### config.mk
export PLATFORM = asap7
export DESIGN_NAME = dh_xor_check_seq
export DESIGN_NICKNAME = d
export VERILOG_FILES = /design/src/rtl/dh_xor_check_seq.sv
export SDC_FILE = /design/constraint.sdc
export NUM_CORES = 1
export LEC_CHECK = 0
export ABC_AREA = 1
export ABC_CLOCK_PERIOD_IN_PS = 195
export BUFFER_PORTS_ARGS = -buffer_cell BUFx2_ASAP7_75t_R
export CAP_MARGIN = 10
export CORE_UTILIZATION = 31
export CORNER = BC
export DETAILED_ROUTE_END_ITERATION = 7
export PLACE_DENSITY = 0.59
export SYNTH_ARGS = -nofsm -noshare
export SYNTH_HDL_FRONTEND = slang
export SYNTH_SLANG_ARGS = --single-unit
### constraint.sdc
# times in ps, capacitances in fF
create_clock -name clk -period 195 [get_ports clk]
set_input_delay 19.5 -clock clk [delete_from_list [all_inputs] [get_ports clk]]
set_output_delay 19.5 -clock clk [all_outputs]
set_load 1 [all_outputs]
### src/rtl/dh_xor_check_seq.sv
// dh_xor_check_seq: end-to-end XOR key checker for a burst of NUM_WORDS words.
// Each accepted word is decrypted with the working key and compared against the
// expected plaintext. The block reports pass/fail, the mismatch count and the
// index of the first failing word. An optional rolling-key mode rotates the
// working key left by one bit after every accepted word.
module dh_xor_check_seq #(
  parameter  int DATA_W    = 32,
  parameter  int KEY_W     = 4,
  parameter  int NUM_WORDS = 8,
  parameter  int KEY_ROT   = 0,
  localparam int CNT_W     = $clog2(NUM_WORDS + 1)
) (
  input  logic              clk,
  input  logic              rst,
  input  logic              start,
  input  logic [KEY_W-1:0]  key_i,
  input  logic              abort,
  input  logic              in_valid,
  output logic              in_ready,
  input  logic [DATA_W-1:0] cipher_i,
  input  logic [DATA_W-1:0] ref_i,
  output logic              busy,
  output logic              done,
  output logic              pass,
  output logic [CNT_W-1:0]  mismatch_cnt,
  output logic              err_valid,
  output logic [CNT_W-1:0]  err_idx
);

  typedef enum logic [1:0] {
    S_IDLE = 2'd0,
    S_RUN  = 2'd1,
    S_DONE = 2'd2
  } state_t;

  state_t state_q, state_d;

  logic [DATA_W-1:0] key_w;
  logic [CNT_W-1:0]  idx;
  logic              busy_d, ready_d, done_d;

  // Shift-based form so the rotate stays legal even for DATA_W == 1.
  function automatic logic [DATA_W-1:0] rot_left1(input logic [DATA_W-1:0] x);
    return (x << 1) | (x >> (DATA_W - 1));
  endfunction

  // A beat is only counted in RUN and only when abort is not asserted with it.
  logic beat, word_mis, last_word, start_acc;
  assign start_acc = (state_q == S_IDLE) && start;
  assign beat      = (state_q == S_RUN) && in_valid && in_ready && !abort;
  assign word_mis  = ((cipher_i ^ key_w) != ref_i);
  assign last_word = (idx == CNT_W'(NUM_WORDS - 1));

  // State register.
  always_ff @(posedge clk or negedge rst) begin
    if (!rst) state_q <= S_IDLE;
    else      state_q <= state_d;
  end

  // Next-state logic: abort dominates a simultaneous beat; DONE lasts one cycle.
  always_comb begin
    state_d = state_q;
    unique case (state_q)
      S_IDLE: if (start) state_d = S_RUN;
      S_RUN: begin
        if (abort)                 state_d = S_IDLE;
        else if (beat && last_word) state_d = S_DONE;
      end
      S_DONE:  state_d = S_IDLE;
      default: state_d = S_IDLE;
    endcase
  end

  // Output decode from the next state, so the registered outputs line up with it.
  always_comb begin
    busy_d  = (state_d == S_RUN);
    ready_d = (state_d == S_RUN);
    done_d  = (state_d == S_DONE);
  end

  // Registered control outputs.
  always_ff @(posedge clk or negedge rst) begin
    if (!rst) begin
      busy     <= 1'b0;
      in_ready <= 1'b0;
      done     <= 1'b0;
    end else begin
      busy     <= busy_d;
      in_ready <= ready_d;
      done     <= done_d;
    end
  end

  // Burst datapath: key latch on start, per-beat compare, counters and verdict.
  always_ff @(posedge clk or negedge rst) begin
    if (!rst) begin
      key_w        <= '0;
      idx          <= '0;
      mismatch_cnt <= '0;
      err_valid    <= 1'b0;
      err_idx      <= '0;
      pass         <= 1'b0;
    end else if (start_acc) begin
      key_w        <= DATA_W'(key_i);
      idx          <= '0;
      mismatch_cnt <= '0;
      err_valid    <= 1'b0;
      err_idx      <= '0;
      pass         <= 1'b0;
    end else if (beat) begin
      if (word_mis) begin
        mismatch_cnt <= mismatch_cnt + CNT_W'(1);
        if (!err_valid) begin
          err_valid <= 1'b1;
          err_idx   <= idx;
        end
      end
      idx <= idx + CNT_W'(1);
      if (KEY_ROT != 0) key_w <= rot_left1(key_w);
      // Verdict includes the last word, which is not yet in mismatch_cnt.
      if (last_word) pass <= (mismatch_cnt == '0) && !word_mis;
    end
  end

endmodule
=== Word-level counts from Yosys, hierarchy flattened ===
Cells that the tools add are included.
W data, S select, Z words.

* Flip-flop bits (word level): 22
* Latch bits: 0
* Memory bits (writable): 0
* ROM bits: 0
* Input bits: 73
* Memories kept: 0

* $add $sub $neg: 2
* Multipliers: 0
* Divide/modulo/power cells: 0
* $lt $le $gt $ge: 0
* Equal/unequal tests: 6
* Shifts and indexed selects: 0
* Mux-type cells: 19
* Bitwise logic cells: 1
* Reductions and logical operators: 16

{| class="wikitable"
|+ Operators by type and width
! kind !! number
|-
| $mux W4 || 9
|-
| $ne A32 B32 Y1 || 1
|-
| $xor A32 B4 Y32 || 1
|-
| $add A4 B1 Y4 const B || 2
|-
| $logic_and A1 B1 Y1 || 6
|-
| $mux W1 || 6
|-
| $mux W2 || 3
|-
| $reduce_bool A2 Y1 || 3
|-
| $eq A2 B1 Y1 const B || 2
|-
| $eq A4 B3 Y1 const B || 1
|-
| $logic_not A4 Y1 || 1
|-
| $pmux W2 S2 || 1
|-
| $reduce_and A2 Y1 || 2
|-
| $reduce_and A3 Y1 || 1
|-
| $eq A2 B2 Y1 const B || 1
|-
| $logic_not A1 Y1 || 2
|-
| $logic_not A2 Y1 || 1
|-
| $ne A2 B1 Y1 const B || 1
|}

=== Longest topological paths before layout ===
Gate-level depths: netlist of run 1.

* Depth after elaboration: 9
* Gate-level depth with buffers: 11

=== Least setup slack after synthesis of run 1 ===
No wires, ideal clock.

* Kind: register to register
* From: register state_q[1]
* To: register mismatch_cnt[0]
* Setup time: 15.1 ps
* Data arrival time: 173.8 ps
* Required time: 179.9 ps
* Path slack: 6.1 ps
* Stages on the path, launching flop included: 12
* Path buffers: 2
* Cells stage by stage: DFFASRHQNx1 > AND3x1 > BUFx6f > NOR2x2 > NAND2x1 > NOR2x1 > INVx2 > NOR2x2 > AOI21x1 > BUFx6f > NAND2x2 > OAI21x1

* Longest elaborated chain between the ends: 6

{| class="wikitable"
|+ RTL lines
! what !! RTL line !! text
|-
| start: declaration || 36 || <nowiki>state_t state_q, state_d;</nowiki>
|-
| start signal: assignment || 57 || <nowiki>else state_q <= state_d;</nowiki>
|-
| $eq A2 B1 Y1 || 50 || <nowiki>assign beat = (state_q == S_RUN) && in_valid && in_ready && !abort;</nowiki>
|-
| $logic_and A1 B1 Y1 (3 in series) || 50 ||
|-
| $reduce_bool A2 Y1 (no source line) || n/a ||
|-
| $reduce_and A2 Y1 (no source line) || n/a ||
|-
| end signal: assignment || 112 || <nowiki>mismatch_cnt <= mismatch_cnt + CNT_W'(1);</nowiki>
|-
| end: declaration || 25 || <nowiki>output logic [CNT_W-1:0] mismatch_cnt,</nowiki>
|}

Several ways; a longest one is shown, not always the timed one.
A chain may end at the register's enable or synchronous reset.

=== Final worst setup path of run 1 ===
* From: register key_w[0]
* To: register mismatch_cnt[2]

* Longest elaborated chain between the ends: 4

{| class="wikitable"
|+ RTL lines
! what !! RTL line !! text
|-
| start: declaration || 38 || <nowiki>logic [DATA_W-1:0] key_w;</nowiki>
|-
| start signal: assignment || 104 || <nowiki>key_w <= DATA_W'(key_i);</nowiki>
|-
| start signal: assignment || 119 || <nowiki>if (KEY_ROT != 0) key_w <= rot_left1(key_w);</nowiki>
|-
| $xor A32 B4 Y32 || 51 || <nowiki>assign word_mis = ((cipher_i ^ key_w) != ref_i);</nowiki>
|-
| $ne A32 B32 Y1 || 51 ||
|-
| $reduce_bool A2 Y1 (no source line) || n/a ||
|-
| $reduce_and A2 Y1 (no source line) || n/a ||
|}

No other way between the ends.

==> results.md, run 1 <==
* Power Dens Cells at 15800 nW/µm²
* Finished Layout Cells at 424
* Hold Violations, Final at 0
* Post-Route Setup TNS at -0.0488 ps
* Via density at 5.09
* Final Setup Violations at 1
* HPWL Detailed at 484 µm
* Core Region at 95.0 µm²
* Max cap viols at 0
* Mapped Area at ~30 µm²
* P_leak at 24.3 nW
* Main flop type after synthesis: DFFASRHQNx1
* Post-synth top area share at 0.253
* Total power at 640 µW
* WS Path Type: reg2reg
* Total CTS buffers at 3
* Top-Level Pins at 86
* Worst slew margin at 0.780
* #FFs+latches synth at 20
* Maximum VDD drop at 3.26 mV
* Area of the multi-input gates at roughly 21 µm²
* Max-slew violations at 0
* Slowest stage delay, CP at 55 ps
* Vias in the first global route at 2250
* Fill cells at 501
* Max Clk Rate at 5130 MHz
* Clock Skew at approximately 2.9 ps
* Status: finished with violations
* Initial DRC count at 20
* Top cells by count, synth: NAND2x1 (42), NOR2x1 (40), XOR2x2 (26), XNOR2x2 (23), INVx1 (22)
* Crit path cell chain: XOR2x2, NAND2x1, NAND2x1, NOR2x1, NAND2x1, NOR2x1, AOI21x1, BUFx6f, NAND2x2, OAI21x1
* Post-Route Utilization at 0.426
* IO buf count at 85
* Period utilization at 1.00
* CTS tree: done
* DR vias at 2160
* Drt first pass iters at 3
* Total GRT Usage at 0.0484
* RSZ-0062 raised after global routing: yes
* Largest net degree at the start of global routing at 21
* Die Ht at between 10 and 15 µm
* Antenna Cells at 0
* WL per Instance at between 1 and 1.5 µm
* Failing checks: setup timing
* WP data required at around 220 ps
* Cells taking the most area after synthesis: DFFASRHQNx1 (25%), XOR2x2 (14%), XNOR2x2 (12%)
* Final WS setup at -0.0488 ps
* Routed wire length at 531 µm
* Warnings from Yosys at 1
* Starting density of the core at 0.316
* Final ANT Viol Nets at 0
* Global-route wire length before repair at 888 µm
* Post-synth ARST share at 1.00
* Die footprint at 140 µm²
* Fraction of final layout cells sized beyond drive strength 1 at 0.491
* Synth Instances at 232
* DP Cell Count at a little over 400
* Synthesis-to-layout area growth at 34.8%
* Most common cell on crit path: NAND2x1
* Total grt overflow at 0
* HP Class: in2reg
* Clock edge transition at the registers on the reported setup and hold paths at 28 ps
* Synth unique cells at 26
* Row cnt at 36
* Clock Path Buffers at 2
* CP max-delay cell: DFFASRHQNx1
* H-tree depth at 1
* Sequential area share after synthesis at 0.253
* Tmin final at 195 ps
* Worst-Skew Late Latency at 35 ps
* Endpoint class of the critical path: flop
* Worst EP arrival at about 220 ps
* Crit path max fanout at 9
* Fin nets at 426
* CP startpoint kind: flop
* Root Driver: BUFx2
* Post-synth top area cell: DFFASRHQNx1
* Actual slew at the worst max-slew pin at 70.3 ps
* Register area at 7.58 µm²
* Die X at 11.8 µm
* Top-count cell post-synth: NAND2x1
* # clock sinks at 20
* RePlAce Congestion at 0.549
* Syn_area_per_cell at roughly 0.13 µm²
* DRC viols at 0
## timing repair
item / CTS / global route
hold buffers: 5 / 1
hold endpoints to repair: 24 / 4
pin swaps: 1 / 0
endpoints found under the setup margin: 2 / 9
setup buffers: 1 / 1
resized for setup: 0 / 1
## power by group
part | internal, mW | switching (mW)
combinational | 0.202 | 0.178
sequential | 0.152 | 0.0319
clock | 0.0239 | 0.0522
## final timing paths
check	start	endpoint	slack [ps]	cells past startpoint
max	key_w[0]	mismatch_cnt[2]	-0.05	10
min	key_i[2]	key_w[2]	6	3
max reg2reg	key_w[0]	mismatch_cnt[2]	-0.05	10
min reg2reg	mismatch_cnt[3]	mismatch_cnt[3]	42	1
max in group asynchronous	rst	err_idx[0]	166	3
min in group asynchronous	rst	state_q[0]	11	3
## layout make-up
type                    count  share of cell area
tie cells                  20              0.0216
clock buffers               3             0.00541
multi-input cells         179               0.510
repair buffers            102               0.191
flip-flops and latches     20               0.187
well taps                  72              0.0519
clock inverters             1             0.00180
inverters                  27              0.0310
## kinds of logic (layout without fill, tap and decap cells)
family	Yosys count	after routing	synth area share
DFF	20	20	0.253
AOI/OAI and AO/OA	24	24	0.0879
xor gates and xnor gates	50	50	0.268
and+or+nand+nor	105	105	0.330
other	1	20	0.00146
buffers and inverters	32	133	0.0602
## flip-flops by register name, summed over array words and instances (netlist names)
register / flops
key_w: 4
idx: 4
mismatch_cnt: 4
pass: 1
state_q: 2
err_idx: 4
err_valid: 1
## metrics by stage
stage	setup WS, ps	instance area, µm²	hold WS (ps)
2_1_floorplan	6.05	30.9	2.60
3_3_place_gp	3.96	39.5	30.0
3_5_place_dp	2.27	39.5	30.3
4_1_cts	-1.31	40.2	0.0593
5_1_grt	-9.44	40.5	3.61
6_report	-0.0488	40.5	5.87
## critical path, delay by kind of cell, from the launching register on
family	cells	cell delay [ps]
buf+inv	1	19
compound gates	2	21
simple gates	6	57
flops	1	55
xor+xnor	1	29
## cells in the final DEF, fill, tap and decap left out
| cell | n |
|---|---|
| BUFx2 | 94 |
| NAND2x1 | 41 |
| NOR2x1 | 40 |
| XOR2x2 | 26 |
| XNOR2x2 | 23 |
| INVx1 | 22 |
| DFFASRHQNx1 | 20 |
| TIEHIx1 | 20 |
| OAI21x1 | 11 |
| BUFx3 | 9 |
| AND3x1 | 8 |
| NAND3x1 | 6 |
| INVx2 | 5 |
| OA21x2 | 5 |
| AO21x1 | 5 |
| NOR2x2 | 3 |
| NAND2x2 | 2 |
| AOI22x1 | 2 |
| BUFx6f | 2 |
| AND4x2 | 1 |
| AND3x2 | 1 |
| AND2x2 | 1 |
| XNOR2x1 | 1 |
| AOI21x1 | 1 |
| OR4x1 | 1 |
| OR3x1 | 1 |
| INVx3 | 1 |
## routing by layer
layer	wire [µm]	share of wire	GRT usage
M7	0	0	0
M6	0	0	0
M5	39	0.073	0.0199
M4	68	0.13	0.0285
M3	240	0.45	0.0969
M2	183	0.34	0.0924
(Power assumes the default switching activity.)
==> run 2, diff against run 1 <==
- ABC_AREA: 1 -> default
- MAX_ROUTING_LAYER: default -> M5
- PLACE_DENSITY: 0.59 -> 0.62
- REMOVE_ABC_BUFFERS: default -> 1
==> run 2 against run 1 <==
  * The flow now finishes without violations
  * Clock skew is essentially flat
  * Critical path depth shrank 5
  * Synthesized cell count shrank 36%
  * Clock-buffer cell count grew 1
  * Global-route usage grew 2.5 points
  * Design area shrank 20%
  * Area after synthesis shrank 24%
==> results.md, run 2 <==
* WP data required at 219 ps (+2 ps)
* Final Setup Violations at 0 (-1)
* Hold_buf cts at 5 (unchanged)
* Reg-to-reg critical path endpoint: err_idx[3]
* HPWL Detailed at 440 µm (-9.1%)
* Period utilization at 0.950 (-0.0498)
* Post-synth ARST share at 1.00 (unchanged)
* CP startpoint kind: flop
* Warnings from Yosys at 1 (unchanged)
* Drt first pass iters at 3 (unchanged)
* Total CTS buffers at 3 (unchanged)
* Routed wire length at 499 µm (-6.0%)
* Main flop type after synthesis: DFFASRHQNx1
* Post-CTS Setup Inserts at 0 (-1)
* # clock sinks at 20 (unchanged)
* Status: complete, no violations
* Synth unique cells at 26 (unchanged)
* Clock Skew at 2.91 ps (+0.000710 ps)
* Actual slew at the worst max-slew pin at 65.6 ps (-4.73 ps)
* Max Clk Rate at 5400 MHz (+5.2%)
* Initial DRC count at 26 (+30%)
* Post-synth top area share at 0.334 (+0.0814)
* Fraction of final layout cells sized beyond drive strength 1 at 0.523 (+0.0313)
* Switching pwr at 136 µW (-48%)
* Total grt overflow at 0 (unchanged)
* Setup crit end: err_idx[3]
* Crit path max fanout at 7 (-2)
* Clock edge transition at the registers on the reported setup and hold paths at 25 ps (-2 ps)
* Top-Level Pins at 86 (unchanged)
* Most frequent cells in the layout: BUFx2 (93), DFFASRHQNx1 (20), TIEHIx1 (20)
* H-tree depth at 1 (unchanged)
* Worst slew margin at 0.795 (+0.0148)
* Worst-Skew Late Latency at 35 ps (about the same)
* Power Dens Cells at 12600 nW/µm² (-20%)
* Via density at 5.60 (+9.9%)
* WL per Instance at 1.53 µm (+22%)
* Synthesis-to-layout area growth at 42.8%
* Largest net degree at the start of global routing at 21 (unchanged)
* DP Cell Count at 317 (-23%)
* RePlAce Congestion at 0.583 (+6.2%)
* Sequential share of power at 0.338 (+0.051)
* HP Class: in2async
* Final ANT Viol Nets at 0 (unchanged)
* Sequential area share after synthesis at 0.334 (+0.0814)
* Tmin final at 185 ps (-9.70 ps)
* Top cells by count, synth: DFFASRHQNx1 (20), XNOR2x2 (19), XNOR2x1 (18), INVx1 (16)
* Core Region at 71.0 µm² (-25%)
* Setup crit start: state_q[1]
* Gate power share at 0.437 (-0.157)
* Total GRT Usage at 0.0733 (+0.0249)
* Cells taking the most area after synthesis: DFFASRHQNx1 (33%), XNOR2x1 (14%), XNOR2x2 (13%)
* DR vias at 1825 (-16%)
* Commonest non-fill, non-tap cell in the layout: BUFx2
* Synth Instances at 149 (-36%)
* Row cnt at 31 (-14%)
* Final WS setup at 9.65 ps (+9.70 ps)
* Place WS at 10.8 ps (+8.50 ps)
* Finished Layout Cells at 326 (-23%)
* RSZ-0062 raised after global routing: no
* Maximum VDD drop at 2.36 mV (-28%)
* Vias in the first global route at 1851 (-18%)
* RR Startpoint: state_q[1]
* Power share of the clock group at 0.225 (+0.106)
* R2R setup slack at 10 ps (+10 ps)
* Worst EP arrival at 210 ps (-8 ps)
* CTS tree: done
* #FFs+latches synth at 20 (unchanged)
* Top-count cell post-synth: DFFASRHQNx1
* IO buf count at 85 (unchanged)
* Antenna Cells at 0 (unchanged)
* Die Ht at 10.6 µm (-11%)
* Syn_area_per_cell at 0.152 µm² (+18%)
* Root Driver: BUFx2
* Die footprint at 111 µm² (-20%)
* Post_cts resized at 0 (unchanged)
* Global-route wire length before repair at 809 µm (-8.9%)
* Die X at 10.6 µm (-11%)
* Mapped Area at 22.7 µm² (-24%)
* Endpoint class of the critical path: flop
* Max-slew violations at 0 (unchanged)
* Clock Path Buffers at 2 (unchanged)
* Post-synth top area cell: DFFASRHQNx1
* Cell internal pwr at 274 µW (-27%)
* DRC viols at 0 (unchanged)
* Max cap viols at 0 (unchanged)
* P_leak at 17.9 nW (-27%)
* Starting density of the core at 0.320 (+0.00392)
* Cells on worst reg2reg path at 5 (-5)
* Fin nets at 338 (-21%)
* Switching share of power at 0.332 (-0.0777)
* WS Path Type: reg2reg
* Hold Violations, Final at 0 (unchanged)
## run 2: changes by cell type in the layout (fill, tap and decap cells not counted), moves of 5 or more
cell     before  now
XOR2x2       26    0
NOR2x1       40    8
AO32x2        0    5
NAND2x1      41    5
XNOR2x1       1   18
AND2x2        1    7
AND4x1        0    7
AO32x1        0    5
OAI21x1      11    0
INVx1        22   16
## run 2: layout make-up
| class | count | area, µm² |
|---|---|---|
| fillers | 394 | 38.5 |
| inverters | 17 | 0.758 |
| repair buffers | 96 | 7.09 |
| flip-flops and latches | 20 | 7.58 |
| clock buffers | 4 | 0.394 |
| tie cells | 20 | 0.875 |
| multi-input cells | 107 | 13.9 |
| well taps | 62 | 1.81 |
## run 2: logic make-up (layout without fill, tap and decap cells)
| group | count (synthesis) | count (layout) | synth area share |
|---|---|---|---|
| buffers and inverters | 21 | 117 | 0.0507 |
| XOR/XNOR | 37 | 37 | 0.273 |
| AND/OR/NAND/NOR | 45 | 45 | 0.207 |
| other | 1 | 20 | 0.00193 |
| flip-flops | 20 | 20 | 0.334 |
| AO/OA/AOI/OAI | 25 | 25 | 0.134 |
## run 2: per-layer routing
| layer | global-route usage | up-vias | routed length (µm) |
|---|---|---|---|
| M1 | - | 697 | - |
| M2 | 0.121 | 916 | 179 |
| M3 | 0.0978 | 151 | 213 |
| M4 | 0.0157 | 61 | 42 |
| M5 | 0.0452 | 0 | 64 |
| M6 | - | 0 | 0 |
| M7 | - | - | 0 |
## run 2: critical path, stage by stage (launching register included)
cell and delay, ps:
DFFASRHQNx1 52, NAND3x1 21, AND2x2 18, AND5x2 34
AO32x2 26, AO32x2 22
## run 2: stage by stage
step | area (µm²) | power (mW) | TNS [ps] | utilization | hold WS [ps]
3_3_place_gp | 31.7 | 0.319 | 0 | 0.446 | 29.9
3_5_place_dp | 31.7 | 0.320 | 0 | 0.446 | 30.0
5_1_grt | 32.4 | 0.426 | 0 | 0.457 | 2.13
2_1_floorplan | 23.1 | 0.254 | -43.7 | - | 2.60
6_report | 32.4 | 0.410 | 0 | 0.457 | 1.40
4_1_cts | 32.4 | 0.413 | 0 | 0.457 | 1.31
## run 2: worst min path at each step
stage                            end  slack, ps
after CTS                 state_q[1]          1
final                     state_q[1]          1
after global placement        idx[3]         30
after floorplan           err_idx[0]          3
after detailed placement  state_q[1]         30
after global routing       err_valid          2
## run 2: power by group through the flow
stage,Sequential (mW),Clock [mW],Combinational [mW]
floorplan,0.141,0,0.113
global placement,0.142,0,0.177
detailed placement,0.142,0,0.178
CTS,0.139,0.0939,0.180
global route,0.140,0.0985,0.187
finish,0.139,0.0921,0.179
==> run 3, diff against run 2 <==
- CTS_BUF_LIST: default -> BUFx8_ASAP7_75t_R
==> run 3 against run 2 <==
  * Design area rose by 0.94%
  * Cell count is the same
  * Sequential power about the same
==> results.md, run 3 (synthesis results as in run 2) <==
* CP max-delay cell: DFFASRHQNx1
* IO buf count at 85 (unchanged)
* Switching share of power at 0.299 (-0.0330)
* Die X at 10.6 µm (unchanged)
* Actual slew at the worst max-slew pin at 66.6 ps (+0.964 ps)
* Crit path cell chain: NAND3x1, AND2x2, AND5x2, AO32x2, AO32x2
* CP Buf/Inv Count at 0 (unchanged)
* Maximum VDD drop at 3.34 mV (+42%)
* Most frequent cells in the layout: BUFx2 (90), DFFASRHQNx1 (20), TIEHIx1 (20)
* Root Driver: BUFx8
* CP startpoint kind: flop
* Post-CTS Setup Inserts at 0 (unchanged)
* DRC viols at 0 (unchanged)
* Sequential share of power at 0.303 (-0.035)
* Switching pwr at 138 µW (+1.4%)
* Initial DRC count at 31 (+19%)
* WP data required at 216 ps (-3 ps)
* Final Setup Violations at 0 (unchanged)
* Final WS setup at 11.0 ps (+1.33 ps)
* Finished Layout Cells at 326 (unchanged)
* Cell internal pwr at 324 µW (+18%)
* DR vias at 1817 (-0.44%)
* Starting density of the core at 0.320 (unchanged)
* Largest net degree at the start of global routing at 21 (unchanged)
* Power share of the clock group at 0.309 (+0.084)
* Max Clk Rate at 5430 MHz (+0.72%)
* RR Startpoint: state_q[1]
* Worst hold margin at 5.15 ps (+3.76 ps)
* Final ANT Viol Nets at 0 (unchanged)
* Clock edge transition at the registers on the reported setup and hold paths at 12 ps (-14 ps)
* Commonest non-fill, non-tap cell in the layout: BUFx2
* Total grt overflow at 0 (unchanged)
* Tmin final at 184 ps (-1.33 ps)
* Synthesis-to-layout area growth at 44.2%
* Worst slew margin at 0.792 (-0.00301)
* # clock sinks at 20 (unchanged)
* Status: complete, no violations
* Hold Violations, Final at 0 (unchanged)
* WS Path Type: reg2reg
* Clock Skew at 1.64 ps (-1.27 ps)
* Core Region at 71.0 µm² (unchanged)
* Place WS at 10.8 ps (unchanged)
* Row cnt at 31 (unchanged)
* Routed wire length at 501 µm (+0.40%)
* Period utilization at 0.944 (-0.00684)
* Total CTS buffers at 3 (unchanged)
* Max cap viols at 0 (unchanged)
* Gate power share at 0.388 (-0.049)
* Slowest stage delay, CP at 48 ps (-4 ps)
* Die Ht at 10.6 µm (unchanged)
* RePlAce Congestion at 0.583 (unchanged)
* HP Class: in2async
* WL per Instance at 1.54 µm (+0.40%)
* DP Cell Count at 317 (unchanged)
* RSZ-0062 raised after global routing: no
* R2R setup slack at 11 ps (about the same)
* H-tree depth at 1 (unchanged)
* HPWL Detailed at 440 µm (unchanged)
* Global-route wire length before repair at 813 µm (+0.49%)
* Max-slew violations at 0 (unchanged)
* Via density at 5.57 (-0.44%)
* Most common cell on crit path: AO32x2
* Clock Path Buffers at 2 (unchanged)
* Fraction of final layout cells sized beyond drive strength 1 at 0.523 (unchanged)
* Drt first pass iters at 2 (-1)
* P_leak at 18.2 nW (+1.8%)
* CP top delay family: simple AND/OR/NAND/NOR gates
* Antenna Cells at 0 (unchanged)
* Vias in the first global route at 1856 (+0.27%)
* Die footprint at 111 µm² (unchanged)
* Fill cells at 389 (-1.3%)
* Cells on worst reg2reg path at 5 (unchanged)
* Power Dens Cells at 14100 nW/µm² (+12%)
* CTS tree: done
* Top-Level Pins at 86 (unchanged)
* Worst-Skew Late Latency at 34 ps (about the same)
* Crit path max fanout at 7 (unchanged)
* Total GRT Usage at 0.0742 (+0.000837)
* Post-Route Setup TNS at 0 ps (unchanged)
* Reg-to-reg critical path endpoint: err_idx[3]
* Worst EP arrival at 205 ps (-4 ps)
* Fin nets at 338 (unchanged)
* Endpoint class of the critical path: flop
-- run 3: worst max path at each step --
stage | slack [ps] | start | depth (start not counted) | endpoint
5_1_grt | 9 | state_q[1] | 5 | err_idx[1]
6_report | 11 | state_q[1] | 5 | err_idx[3]
4_1_cts | 12 | state_q[1] | 5 | err_idx[0]
2_1_floorplan | -10 | state_q[1] | 5 | err_idx[0]
3_3_place_gp | 12 | cipher_i[28] | 6 | err_idx[0]
3_5_place_dp | 11 | cipher_i[28] | 6 | err_idx[0]
-- run 3: per-layer routing --
metal	global-route usage	wire length, µm
M3	0.0978	212
M7	-	0
M6	-	0
M5	0.0486	66
M2	0.121	179
M4	0.0164	43
-- run 3: metrics by stage --
step / util / power (mW) / cell area, µm²
after floorplan: - / 0.254 / 23.1
after global placement: 0.446 / 0.319 / 31.7
after detailed placement: 0.446 / 0.320 / 31.7
after CTS: 0.461 / 0.465 / 32.7
after global routing: 0.461 / 0.479 / 32.7
final: 0.461 / 0.462 / 32.7
-- run 3: area by class of cell --
class                   instances  area [µm²]  share of cell area
repair buffers                 96        7.09               0.216
clock buffers                   4       0.700              0.0214
well taps                      62        1.81              0.0552
multi-input cells             107        13.9               0.425
flip-flops and latches         20        7.58               0.232
tie cells                      20       0.875              0.0267
inverters                      17       0.758              0.0232
-- run 3: timing repair --
| item | 4_1_cts | 5_1_grt |
|---|---|---|
| setup endpoints to repair | 0 | 0 |
| hold buffers | 5 | 0 |
| hold endpoints to repair | 24 | 0 |
| resized for setup | 0 | 0 |
-- run 3: power by group through the flow --
stage          combinational, mW  clock, mW  sequential (mW)
2_1_floorplan              0.113          0            0.141
3_3_place_gp               0.177          0            0.142
3_5_place_dp               0.178          0            0.142
4_1_cts                    0.180      0.145            0.140
5_1_grt                    0.187      0.150            0.141
6_report                   0.179      0.143            0.140
